**src/rtl/instr_fetch_unit.sv**
```systemverilog
// Instruction fetch stage: owns the PC, issues in-order credit-limited fetches
// to instruction memory and buffers returned instructions for decode.
// Outstanding requests plus buffered entries never exceed FIFO_DEPTH. A fetch
// slot is therefore always reserved for every response, so responses need no
// backpressure. A redirect reloads the PC, flushes the buffer and arranges for
// every response still in flight to be dropped when it returns.
module instr_fetch_unit #(
  parameter int                  PC_WIDTH   = 64,
  parameter logic [PC_WIDTH-1:0] RESET_PC   = '0,
  parameter int                  FIFO_DEPTH = 2
) (
  input  logic                clk,
  input  logic                rst_n,
  output logic                imem_req_valid,
  input  logic                imem_req_ready,
  output logic [PC_WIDTH-1:0] imem_req_addr,
  input  logic                imem_rsp_valid,
  input  logic [31:0]         imem_rsp_data,
  input  logic                redirect_valid,
  input  logic [PC_WIDTH-1:0] redirect_pc,
  output logic                id_valid,
  input  logic                id_ready,
  output logic [31:0]         id_instr,
  output logic [PC_WIDTH-1:0] id_pc
);

  localparam int             PW      = $clog2(FIFO_DEPTH);
  localparam int             CW      = PW + 1;
  localparam logic [CW:0]    L_DEPTH = (CW+1)'(FIFO_DEPTH);
  localparam logic [PC_WIDTH-1:0] L_INSTR_BYTES = PC_WIDTH'(4);

  logic [PC_WIDTH-1:0] r_pc;
  logic [PC_WIDTH-1:0] r_rsp_pc;
  logic [CW-1:0]       r_count;
  logic [CW-1:0]       r_outstanding;
  logic [CW-1:0]       r_drop;
  logic [PW-1:0]       r_rd_ptr;
  logic [PW-1:0]       r_wr_ptr;
  logic [PC_WIDTH-1:0] r_fifo_pc    [FIFO_DEPTH];
  logic [31:0]         r_fifo_instr [FIFO_DEPTH];

  logic [CW:0]         w_credit_used;
  logic                w_req_valid;
  logic                w_req_fire;
  logic                w_rsp_ok;
  logic                w_rsp_push;
  logic                w_pop;
  logic [CW-1:0]       w_outstanding_next;

  // Credit, handshake and response classification.
  always_comb begin
    w_credit_used = {1'b0, r_outstanding} + {1'b0, r_count};
    // Gated by rst_n so no request is presented while reset is held.
    w_req_valid   = rst_n && !redirect_valid && (w_credit_used < L_DEPTH);
    w_req_fire    = w_req_valid && imem_req_ready;
    // A response with nothing outstanding is a protocol error and is ignored.
    w_rsp_ok      = imem_rsp_valid && (r_outstanding != '0);
    w_rsp_push    = w_rsp_ok && (r_drop == '0) && !redirect_valid;
    w_pop         = (r_count != '0) && id_ready && !redirect_valid;
    w_outstanding_next = r_outstanding + CW'(w_req_fire) - CW'(w_rsp_ok);
  end

  // PC, response-PC, counters and pointers; redirect overrides everything.
  always_ff @(posedge clk or negedge rst_n) begin
    if (!rst_n) begin
      r_pc          <= RESET_PC;
      r_rsp_pc      <= RESET_PC;
      r_count       <= '0;
      r_outstanding <= '0;
      r_drop        <= '0;
      r_rd_ptr      <= '0;
      r_wr_ptr      <= '0;
    end else if (redirect_valid) begin
      r_pc          <= redirect_pc;
      r_rsp_pc      <= redirect_pc;
      r_count       <= '0;
      r_rd_ptr      <= '0;
      r_wr_ptr      <= '0;
      r_outstanding <= w_outstanding_next;
      // Everything still in flight belongs to the old stream; this also
      // covers back-to-back redirects since drop never exceeds outstanding.
      r_drop        <= w_outstanding_next;
    end else begin
      r_outstanding <= w_outstanding_next;
      if (w_req_fire) begin
        r_pc <= r_pc + L_INSTR_BYTES;
      end
      if (w_rsp_ok && (r_drop != '0)) begin
        r_drop <= r_drop - 1'b1;
      end
      if (w_rsp_push) begin
        r_rsp_pc <= r_rsp_pc + L_INSTR_BYTES;
        r_wr_ptr <= r_wr_ptr + 1'b1;
      end
      if (w_pop) begin
        r_rd_ptr <= r_rd_ptr + 1'b1;
      end
      r_count <= r_count + CW'(w_rsp_push) - CW'(w_pop);
    end
  end

  // Buffer storage; contents are only observed through a non-zero count,
  // so it needs no reset.
  always_ff @(posedge clk) begin
    if (w_rsp_push) begin
      r_fifo_pc[r_wr_ptr]    <= r_rsp_pc;
      r_fifo_instr[r_wr_ptr] <= imem_rsp_data;
    end
  end

  // Decode-side outputs, forced to zero while the buffer is empty.
  always_comb begin
    imem_req_valid = w_req_valid;
    imem_req_addr  = r_pc;
    id_valid       = (r_count != '0);
    id_instr       = id_valid ? r_fifo_instr[r_rd_ptr] : '0;
    id_pc          = id_valid ? r_fifo_pc[r_rd_ptr]    : '0;
  end

endmodule
```
**config.mk**
```make
export PLATFORM = ihp-sg13g2
export DESIGN_NAME = instr_fetch_unit
export DESIGN_NICKNAME = d
export VERILOG_FILES = /design/src/rtl/instr_fetch_unit.sv
export SDC_FILE = /design/constraint.sdc
export NUM_CORES = 1
export LEC_CHECK = 0
export BUFFER_PORTS_ARGS = -buffer_cell sg13g2_buf_2
export CORE_ASPECT_RATIO = 0.5
export CORE_MARGIN = 17
export CORE_UTILIZATION = 30
export DETAILED_ROUTE_END_ITERATION = 6
export PLACE_DENSITY = 0.46
export SYNTH_ARGS = -nofsm -noshare
export SYNTH_HDL_FRONTEND = slang
export SYNTH_SLANG_ARGS = --single-unit
```
**constraint.sdc**
```tcl
create_clock -name clk -period 1.4 [get_ports clk]
set_input_delay 0.28 -clock clk [delete_from_list [all_inputs] [get_ports clk]]
set_output_delay 0.28 -clock clk [all_outputs]
set_load 0.005 [all_outputs]
```
Word-level counts from Yosys, hierarchy flattened
Memory sizes are Yosys's and may differ from the RTL's.
Index checks and enable logic that the tools add are counted.
{"block": "word_totals", "ff_bits": 136, "ramBits": 192, "elab_cells": 53, "mem_count": 2}
{"block": "classes", "addsub": 10, "order_cmp": 1, "mux": 15, "n_reduce_logical": 18}
{"name": "r_fifo_pc", "words": 2, "width": 64, "read_ports": 1, "rd_clocked_by_memory_dff": 0, "wr": 1, "line": "39", "rtl": "logic [PC_WIDTH-1:0] r_fifo_pc [FIFO_DEPTH];"}
{"name": "r_fifo_instr", "words": 2, "width": 32, "read_ports": 1, "rd_clocked_by_memory_dff": 0, "wr": 1, "line": "40", "rtl": "logic [31:0] r_fifo_instr [FIFO_DEPTH];"}
{"cell": "64-bit two-way mux", "count": 5}
{"cell": "64-bit by 3-bit adder with 64-bit output (second input constant)", "count": 2}
{"cell": "32-bit two-way mux", "count": 1}
{"cell": "2-bit nonzero test", "count": 7}
{"cell": "1-bit logical AND", "count": 9}
{"cell": "1-bit two-way mux", "count": 6}
{"cell": "2-bit two-way mux", "count": 3}
{"cell": "2-bit by 1-bit adder with 2-bit output", "count": 2}
{"cell": "2-bit by 1-bit subtractor with 2-bit output", "count": 2}
{"cell": "2-bit by 2-bit adder with 3-bit output", "count": 1}
{"cell": "3-bit by 2-bit less-than comparator with 1-bit output (second input constant)", "count": 1}
{"cell": "1-bit adder (second input constant)", "count": 2}
{"cell": "2-bit logical NOT", "count": 1}
{"cell": "2-bit by 1-bit subtractor with 2-bit output (second input constant)", "count": 1}
{"cell": "1-bit logical NOT", "count": 1}

Longest topological paths before layout
Gate-level depths: netlist (run 1).
{"block": "depth", "depth_word": 7, "ltp_mapped": 11}

Worst setup path before layout (run 1)
Ideal clock, no wire load.
{"block": "synth_path", "path_type": "register -> register", "from": "register r_rsp_pc[21]", "to": "register r_rsp_pc[63]", "setup_ns": 0.122, "arrival_time_ns": 1.422, "required_ns": 1.278, "path_slack_ns": -0.144, "path_stages_with_launch": 10, "path_buffers": 3, "cell_sequence": "dfrbpq_1 > buf_16 > and4_1 > buf_8 > nand4_1 > nor4_2 > buf_8 > nand3_1 > xnor2_1 > mux2_1"}
{"block": "synth_between", "elab_chain_len": 3}
{"element": "from (decl)", "line": "33", "rtl": "logic [PC_WIDTH-1:0] r_rsp_pc;"}
{"element": "from (signal assigned)", "line": "75", "rtl": "r_rsp_pc <= redirect_pc;"}
{"element": "from (signal assigned)", "line": "92", "rtl": "r_rsp_pc <= r_rsp_pc + L_INSTR_BYTES;"}
{"element": "64-bit by 3-bit adder with 64-bit output", "line": "92"}
{"element": "64-bit two-way mux", "line": "91", "rtl": "if (w_rsp_push) begin"}
{"element": "64-bit two-way mux", "line": "73", "rtl": "end else if (redirect_valid) begin"}
Every way passes these cells. The select of a mux whose other input is x is not followed.
A chain may end at the register's enable or synchronous reset.

Final worst setup path (run 1)
{"block": "layout_path", "from": "register r_rsp_pc[11]", "to": "register r_rsp_pc[45]"}
Same word-level chain as after synthesis.

==> results of run 1 <==
==> worst reg2reg max path, stage by stage (launching register included) <==
cell and delay, ns:
dfrbpq_1 0.19, and4_1 0.18, nand4_1 0.12, buf_4 0.13, nor4_2 0.18, buf_8 0.14, buf_1 0.09, buf_8 0.07
a21oi_2 0.04, a21o_1 0.11, o21ai_1 0.08
==> state kept, by name, indices dropped and copies added (netlist names) <==
name	count
r_wr_ptr	1
imem_req_addr	64
r_rd_ptr	1
r_fifo_pc	128
r_rsp_pc	62
r_fifo_instr	64
r_drop	2
r_count	2
r_outstanding	2
==> worst max-delay path by stage <==
stage / from / end / slack [ns] / depth (start not counted)
3_5_place_dp: imem_rsp_valid / r_rsp_pc[29] / -0.29 / 9
5_1_grt: r_rsp_pc[12] / r_rsp_pc[56] / -0.18 / 9
3_3_place_gp: imem_rsp_valid / r_rsp_pc[29] / -0.24 / 9
4_1_cts: r_rsp_pc[5] / r_rsp_pc[39] / -0.08 / 9
2_1_floorplan: r_rsp_pc[21] / r_rsp_pc[59] / -0.1 / 9
6_report: r_rsp_pc[11] / r_rsp_pc[45] / -0.07 / 10
==> cell type report <==
type,instances,share of cell area
Inverter,33,0.00423
Tie cell,192,0.0328
Sequential cell,326,0.377
Timing Repair Buffer,715,0.210
Multi-Input combinational cell,1133,0.315
Clock buffer,57,0.0609
Clock inverter,1,0.000171
==> cell families (layout without fill, tap and decap cells) <==
group / Yosys count / count (layout) / synth area share
simple gates: 594 / 594 / 0.171
flops: 326 / 326 / 0.515
compound gates: 250 / 250 / 0.0758
buf+inv: 249 / 806 / 0.0773
mux: 217 / 217 / 0.127
xor+xnor: 72 / 72 / 0.0337
other cells: 1 / 192 / 0.000234
==> per-layer routing <==
layer / GRT usage / wire length [µm]
Metal2: 0.180 / 42100
Metal3: 0.122 / 32800
Metal4: 0.000389 / 771
Metal5: 0 / 0
==> per-stage QoR <==
stage | total power (W) | std cells
2_1_floorplan | 0.0206 | 1900
3_3_place_gp | 0.0229 | 2342
3_5_place_dp | 0.0229 | 2342
4_1_cts | 0.0327 | 2421
5_1_grt | 0.0345 | 2457
6_report | 0.0331 | 2457
==> synthesized netlist by cell type, types with 33 or more instances <==
cell type	count
dfrbpq_1	326
mux2_1	215
nand3_1	59
xor2_1	49
o21ai_1	100
inv_1	33
a21oi_1	125
buf_1	129
nand4_1	45
nand2_1	223
buf_2	48
nand2b_1	107
nor2_1	42
==> report_power, final <==
group	internal (W)	switching (W)
Combinational	0.00414	0.00288
Clock	0.00592	0.00304
Sequential	0.0162	0.000898
==> repair_timing <==
action,in CTS,in global routing
endpoints found under the setup margin,188,313
pin swaps,69,96
endpoints found under the hold margin,0,0
resized for setup,173,164
setup buffers,22,41
==> metrics.csv, run 1 <==
stage;metric;value;unit
global_route;antenna_found_initial;0;
setup_path;slowest_delay;0.19;ns
synth;syn_area;31000;µm²
placement;port_buffers;263;
floorplanning;num_rows;59;
cts;clkTransAtPathRegs;0.02;ns
cts;root_buffer;buf_16;
cts;cts_hold_repair.buffers;0;
synth;ys.flop_type;dfrbpq_1;
placement;dp_hpwl;59800;µm
route;ant_nets;0;
power;ir_worst_vdd;17.6;mV
route;first_pass_iters;4;
timing;min_period_over_period;1.05;
route;postRouteWirelength;75600;µm
synth;synth_cells;1709;
cts;numCtsBuffers;50;
timing;setup_viol_count_final;24;
cts;clock_latency;0.29;ns
job;drv_cap;0;
floorplanning;pin_count;264;
setup_path;reg2reg_slack;-0.07;ns
synth;avgSynthCellArea;18.1;µm²
timing;drv_fanout;0;
route;via_count;13500;
setup_path;path_delay_family;simple AND/OR/NAND/NOR gates;
synth;synth_top_cell_by_area;dfrbpq_1;
timing;setup_slack;-0.0691;ns
synth;yosys-top-cells-area;dfrbpq_1 (51%), mux2_1 (13%), nand2_1 (5.2%);
layout;num_antenna_cells;0;
floorplanning;core;101000;µm²
floorplanning;die_height;261;µm
floorplanning;die_x;489;µm
worst_hold_path;whs_path_depth;2;
setup_path;start_kind;register;
layout;seq_area;16000;µm²
worst_hold_path;hold_path_class;input pin to register;
global_route;grt_max_degree;9;
layout;final_common_cell;dfrbpq_1;
layout;nFillCells;6152;
layout;final_core_util;0.419;
route;drcViolationCount;0;
worst_hold_path;whs_endpoint;r_outstanding[1];
cts;cts_num_sinks;326;
cts;cts_max_level;3;
layout;fin_nets;2553;
floorplanning;die-area;128000;µm²
timing;finClkSkew;0.0120;ns
run_status;violations;negative setup slack;
synth;synthDistinctLibCells;37;
timing;fin_crit;1.47;ns
setup_path;end_kind;register;
route;drt_first_iter_violations;546;
setup_path;cp_data_required_time;1.55;ns
setup_path;reg2reg_to;r_rsp_pc[45];
layout;drive_gt1_frac;0.276;
run_status;status;complete, but fails checks;
route;wire_per_inst;30.8;µm
setup_path;critPathKind;register to register;
power;cellPowerDensity;780;nW/µm²
timing;finalHoldViolations;0;
global_route;grt_usage;0.0743;
timing;relSlewSlack;0.898;
setup_path;cp_cell_sequence;and4_1, nand4_1, buf_4, nor4_2, buf_8, buf_1, buf_8, a21oi_2, a21o_1, o21ai_1;
setup_path;path_buf_inv;4;
global_route;grt_pass1_wl;110000;µm
setup_path;worstPathArrival;1.62;ns
cts;cts_buffer_depth;3;
timing;hold_slack;0.180;ns
timing;final_max_slew_viol_count;0;
route;routed_via_density;5.50;
setup_path;crit_top_cell;buf_8;
synth;yosysWarnings;1;
worst_hold_path;hold_start;imem_rsp_valid;
setup_path;worstPathMaxFanout;6;
floorplanning;tap_cells;0;
global_route;first_global_vias;14400;
layout;final_cell_area;42500;µm²
synth;netlist.area_leader.share;0.515;
timing;fmax;0.681;GHz
placement;placed_cell_area;36700;µm²
timing;tightest_slew;0.256;ns
layout;syn2layout_area_growth;36.9;%
floorplanning;initial_core_util;0.306;
setup_path;r2r_start;r_rsp_pc[11];
timing;rsz0062_at_grt;yes;
placement;globalplace.congestion;0.462;
synth;synth-seq-area-share;0.515;
setup_path;rr_worst_depth;10;
cts;cts_tree;done;
timing;fin_setup_tns;-0.764;ns
setup_path;cp_slowest_cell;dfrbpq_1;
global_route;overflow;0;
layout;multi_input_area;13400;µm²
placement;dp_slack;-0.287;ns
synth;synth_seq_cells;326;
layout;layout_common_cells;dfrbpq_1 (318), buf_2 (312), buf_1 (264);
power;p_leak;4010;nW
No activity file was read; power rests on OpenSTA's default activity.
==> run 2: changes to the inputs <==
==> constraint.sdc (replaced) <==
create_clock -name clk -period 1.4 [get_ports clk]
set_input_delay 0.07 -clock clk [delete_from_list [all_inputs] [get_ports clk]]
set_output_delay 0.07 -clock clk [all_outputs]
set_load 0.005 [all_outputs]
==> metrics.csv, run 2 (same netlist as run 1, synthesis figures left out) <==
stage;metric;value;unit
setup_path;worstPathArrival;1.66;ns
worst_hold_path;whs_path_depth;3;
placement;placed_cell_area;36400;µm²
placement;globalplace.congestion;0.464;
worst_hold_path;hold_start;redirect_pc[30];
floorplanning;die_height;261;µm
layout;syn2layout_area_growth;34.7;%
power;cellPowerDensity;764;nW/µm²
cts;cts_tree;done;
setup_path;worstPathMaxFanout;7;
floorplanning;die-area;128000;µm²
route;drcViolationCount;0;
layout;layout_common_cells;buf_2 (331), dfrbpq_1 (321), buf_1 (285);
power;ir_worst_vdd;17.2;mV
global_route;overflow;0;
setup_path;reg2reg_slack;-0.11;ns
timing;relSlewSlack;0.896;
worst_hold_path;whs_endpoint;r_rsp_pc[30];
placement;dp_hpwl;60600;µm
route;wire_per_inst;30.4;µm
setup_path;start_kind;register;
floorplanning;core;101000;µm²
floorplanning;die_x;489;µm
route;drt_first_iter_violations;547;
timing;final_max_slew_viol_count;0;
route;postRouteWirelength;77100;µm
placement;port_buffers;263;
route;routed_via_density;5.53;
setup_path;slowest_delay;0.19;ns
timing;fmax;0.663;GHz
cts;cts_buffer_depth;3;
cts;numCtsBuffers;50;
layout;largest_register_ffs;128;
global_route;first_global_vias;14900;
layout;fin_nets;2627;
global_route;grt_pass1_wl;113000;µm
floorplanning;initial_core_util;0.306;
timing;fin_crit;1.51;ns
timing;min_period_over_period;1.08;
global_route;grt_usage;0.0763;
run_status;status;complete, but fails checks;
setup_path;cp_data_required_time;1.55;ns
layout;num_antenna_cells;0;
layout;drive_gt1_frac;0.223;
route;via_count;14000;
job;drv_cap;0;
cts;clock_latency;0.29;ns
setup_path;reg2reg_to;r_rsp_pc[38];
timing;drv_fanout;0;
cts;cts_num_sinks;326;
power;p_leak;4020;nW
layout;final_cell_area;41800;µm²
timing;setup_slack;-0.108;ns
setup_path;critPathKind;register to register;
global_route;antenna_found_initial;0;
floorplanning;pin_count;264;
layout;nFillCells;6197;
floorplanning;num_rows;59;
setup_path;end_kind;register;
setup_path;r2r_start;r_rsp_pc[18];
setup_path;cp_slowest_cell;and4_1;
floorplanning;tap_cells;0;
cts;root_buffer;buf_16;
global_route;grt_max_degree;9;
setup_path;cp_cell_sequence;and4_1, nand4_1, buf_4, nor4_2, buf_8, buf_16, nand3_1, xor2_1, o21ai_1;
cts;cts_max_level;3;
layout;largest_register;r_fifo_pc;
timing;finClkSkew;0.00723;ns
timing;rsz0062_at_grt;yes;
timing;finalHoldViolations;0;
timing;setup_viol_count_final;59;
route;ant_nets;0;
layout;final_common_cell;buf_2;
worst_hold_path;hold_path_class;input pin to register;
timing;hold_slack;0.0435;ns
run_status;violations;negative setup slack;
layout;final_core_util;0.412;
cts;clkTransAtPathRegs;0.02;ns
timing;tightest_slew;0.261;ns
route;first_pass_iters;5;
setup_path;rr_worst_depth;9;
[run 2: changes by cell type in the layout (fill, tap and decap cells not counted), sizes merged]
cell,previous run,this run
buf,772,758
dlygate4sd3,0,88
[run 2: how the worst max path moves through the flow]
| stage | start | to | slack [ns] | cells after the start |
|---|---|---|---|---|
| 6_report | r_rsp_pc[18] | r_rsp_pc[38] | -0.11 | 9 |
| 3_3_place_gp | imem_req_addr[42] | imem_req_addr[57] | -0.21 | 8 |
| 3_5_place_dp | imem_req_addr[42] | imem_req_addr[57] | -0.21 | 8 |
| 4_1_cts | r_rsp_pc[2] | r_rsp_pc[38] | -0.11 | 9 |
| 5_1_grt | r_rsp_pc[7] | r_rsp_pc[62] | -0.19 | 9 |
| 2_1_floorplan | r_rsp_pc[21] | r_rsp_pc[59] | -0.1 | 9 |
[run 2: stage by stage]
stage	worst slack, ns	setup TNS, ns	instances	total power, W
global placement	-0.212	-8.59	2333	0.0227
floorplan	-0.0971	-1.52	1900	0.0206
finish	-0.108	-2.43	2531	0.0319
CTS	-0.105	-2.18	2495	0.0320
detailed placement	-0.210	-9.83	2333	0.0228
global route	-0.186	-11.37	2531	0.0333
[run 2: timing repair]
item                       CTS  global route
setup buffers               17            37
hold buffers                88             0
setup endpoints to repair  275           162
hold endpoints to repair   157             0
resized for setup           40           123
pin swaps                   24            57
[run 2: final cells by class]
| class | count | area [µm²] | share of cell area |
|---|---|---|---|
| Multi-Input combinational cell | 1133 | 13000 | 0.312 |
| Inverter | 33 | 180 | 0.00430 |
| Sequential cell | 326 | 16000 | 0.383 |
| Clock inverter | 1 | 7.26 | 0.000174 |
| Timing Repair Buffer | 789 | 8610 | 0.206 |
| Clock buffer | 57 | 2590 | 0.0619 |
| Tie cell | 192 | 1390 | 0.0334 |
[run 2: power by group]
group          internal, W  total [W]  switching [W]
combinational      0.00328    0.00584        0.00256
sequential          0.0162     0.0171       0.000887
clock              0.00592    0.00894        0.00302
total               0.0254     0.0319        0.00646
[run 2: worst max-delay path, delay by kind of cell (launching register included)]
family          cells  cell delay (ns)
flops               1             0.18
simple gates        4             0.63
xor+xnor            1             0.13
buf+inv             3             0.35
compound gates      1             0.09
[run 2: metal layers]
| metal | wire, µm | share of wire | GRT usage | vias to the layer above |
|---|---|---|---|---|
| Metal1 | - | - | - | 7483 |
| Metal3 | 32900 | 0.43 | 0.123 | 137 |
| Metal2 | 43000 | 0.56 | 0.188 | 6383 |
| Metal4 | 1140 | 0.015 | 0.000454 | 0 |
| Metal5 | 0 | 0 | 0 | - |
==> run 3: changes to the inputs <==
--- a/config.mk
+++ b/config.mk
@@ -10,7 +10,7 @@
 export CORE_MARGIN = 17
 export CORE_UTILIZATION = 30
 export DETAILED_ROUTE_END_ITERATION = 6
-export PLACE_DENSITY = 0.46
+export PLACE_DENSITY = 0.45
 export SYNTH_ARGS = -nofsm -noshare
 export SYNTH_HDL_FRONTEND = slang
 export SYNTH_SLANG_ARGS = --single-unit
==> constraint.sdc (replaced) <==
create_clock -name clk -period 1.91 [get_ports clk]
set_input_delay 0.0955 -clock clk [delete_from_list [all_inputs] [get_ports clk]]
set_output_delay 0.0955 -clock clk [all_outputs]
set_load 0.005 [all_outputs]
==> metrics.csv, run 3 (same netlist as run 1, synthesis figures left out) <==
stage;metric;value;unit
run_status;status;completed;
cts;numCtsBuffers;50;
timing;finClkSkew;0.00765;ns
layout;final_core_util;0.375;
job;drv_cap;0;
cts;cts_num_sinks;326;
floorplanning;pin_count;264;
layout;fin_nets;2369;
cts;cts_buffer_depth;3;
route;drcViolationCount;0;
layout;largest_register;r_fifo_pc;
global_route;grt_usage;0.0746;
power;total_power;0.0229;W
layout;multi_input_area;12600;µm²
setup_path;cp_data_required_time;2.07;ns
floorplanning;die-area;128000;µm²
timing;min_period_over_period;0.928;
timing;tightest_slew;0.409;ns
cts;root_buffer;buf_16;
global_route;first_global_vias;14000;
layout;syn2layout_area_growth;22.5;%
global_route;grt_max_degree;9;
placement;port_buffers;263;
power;p_leak;4180;nW
route;routed_via_density;5.75;
setup_path;critPathKind;input pin to register;
timing;fin_setup_tns;0;ns
route;drt_first_iter_violations;594;
cts;clkTransAtPathRegs;0.03;ns
timing;drv_fanout;0;
cts;cts_tree;done;
global_route;overflow;0;
route;first_pass_iters;4;
floorplanning;die_x;489;µm
global_route;grt_pass1_wl;110000;µm
route;ant_nets;0;
layout;nFillCells;6398;
timing;fmax;0.564;GHz
cts;cts_max_level;3;
layout;final_common_cell;dfrbpq_1;
layout;layout_common_cells;dfrbpq_1 (326), buf_2 (292), nand2_1 (223);
global_route;antenna_found_initial;0;
route;via_count;13100;
setup_path;end_kind;register;
timing;final_max_slew_viol_count;0;
layout;drive_gt1_frac;0.164;
timing;finalHoldViolations;0;
timing;fin_crit;1.77;ns
layout;seq_area;16000;µm²
power;cellPowerDensity;603;nW/µm²
route;postRouteWirelength;74800;µm
timing;setup_viol_count_final;0;
floorplanning;core;101000;µm²
setup_path;start_kind;input pin;
timing;relSlewSlack;0.837;
placement;globalplace.congestion;0.474;
floorplanning;die_height;261;µm
placement;dp_hpwl;58600;µm
route;wire_per_inst;32.9;µm
timing;rsz0062_at_grt;no;
floorplanning;tap_cells;0;
cts;clock_latency;0.29;ns
floorplanning;num_rows;59;
setup_path;worstPathMaxFanout;8;
power;ir_worst_vdd;14.1;mV
layout;num_antenna_cells;0;
floorplanning;initial_core_util;0.306;
worst_hold_path;hold_path_class;input pin to register;
layout;largest_register_ffs;128;
setup_path;worstPathArrival;1.94;ns
run 3: worst max-delay path, stage by stage:
cell and delay (ns):
dlygate4sd3_1 0.34, buf_2 0.12, nor2b_1 0.21, and4_1 0.39, nor2_1 0.26, buf_1 0.20
a21oi_1 0.12, and2_1 0.12, o21ai_1 0.06
run 3: per-layer routing:
layer	GRT usage	vias up	wire, µm
Metal1	-	6946	-
Metal2	0.178	6020	40200
Metal3	0.125	107	33900
Metal4	0.000130	0	739
Metal5	0	-	0
run 3: cell type report:
cell class	count	share of cell area
Clock inverter	1	0.000191
Inverter	33	0.00473
Clock buffer	57	0.0680
Tie cell	192	0.0367
Timing Repair Buffer	531	0.137
Multi-Input combinational cell	1133	0.333
Sequential cell	326	0.420
run 3: final timing paths:
check / start / end / slack [ns] / cells after the start
max reg2reg: imem_req_addr[2] / imem_req_addr[44] / 0.22 / 8
max: rst_n / imem_req_addr[55] / 0.14 / 9
min reg2reg: r_fifo_pc[0][6] / r_fifo_pc[0][6] / 0.31 / 1
min in group asynchronous: rst_n / imem_req_addr[12] / 0.40 / 2
min: redirect_pc[31] / r_rsp_pc[31] / 0.04 / 3
max in group asynchronous: rst_n / imem_req_addr[53] / 0.34 / 6
run 3: what timing repair did:
item / CTS / global route
gates resized for setup: 0 / 2
setup buffers: 0 / 0
setup endpoints to repair: 0 / 3
hold buffers: 76 / 0
hold endpoints to repair: 128 / 0
run 3: report_power, final:
group	internal, W	switching, W
Combinational	0.00204	0.00155
Clock	0.00434	0.00224
Sequential	0.0119	0.000820
Total	0.0183	0.00461
run 3: through the flow:
| stage | instances | setup WS [ns] | hold slack, ns | instance area (µm²) |
|---|---|---|---|---|
| 3_3_place_gp | 2138 | 0.180 | 0.287 | 34200 |
| 4_1_cts | 2273 | 0.124 | 0.000385 | 38000 |
| 2_1_floorplan | 1900 | 0.366 | 0.193 | 32400 |
| 5_1_grt | 2273 | 0.0165 | 0.00518 | 38000 |
| 3_5_place_dp | 2139 | 0.156 | 0.287 | 34200 |
| 6_report | 2273 | 0.138 | 0.0423 | 38000 |
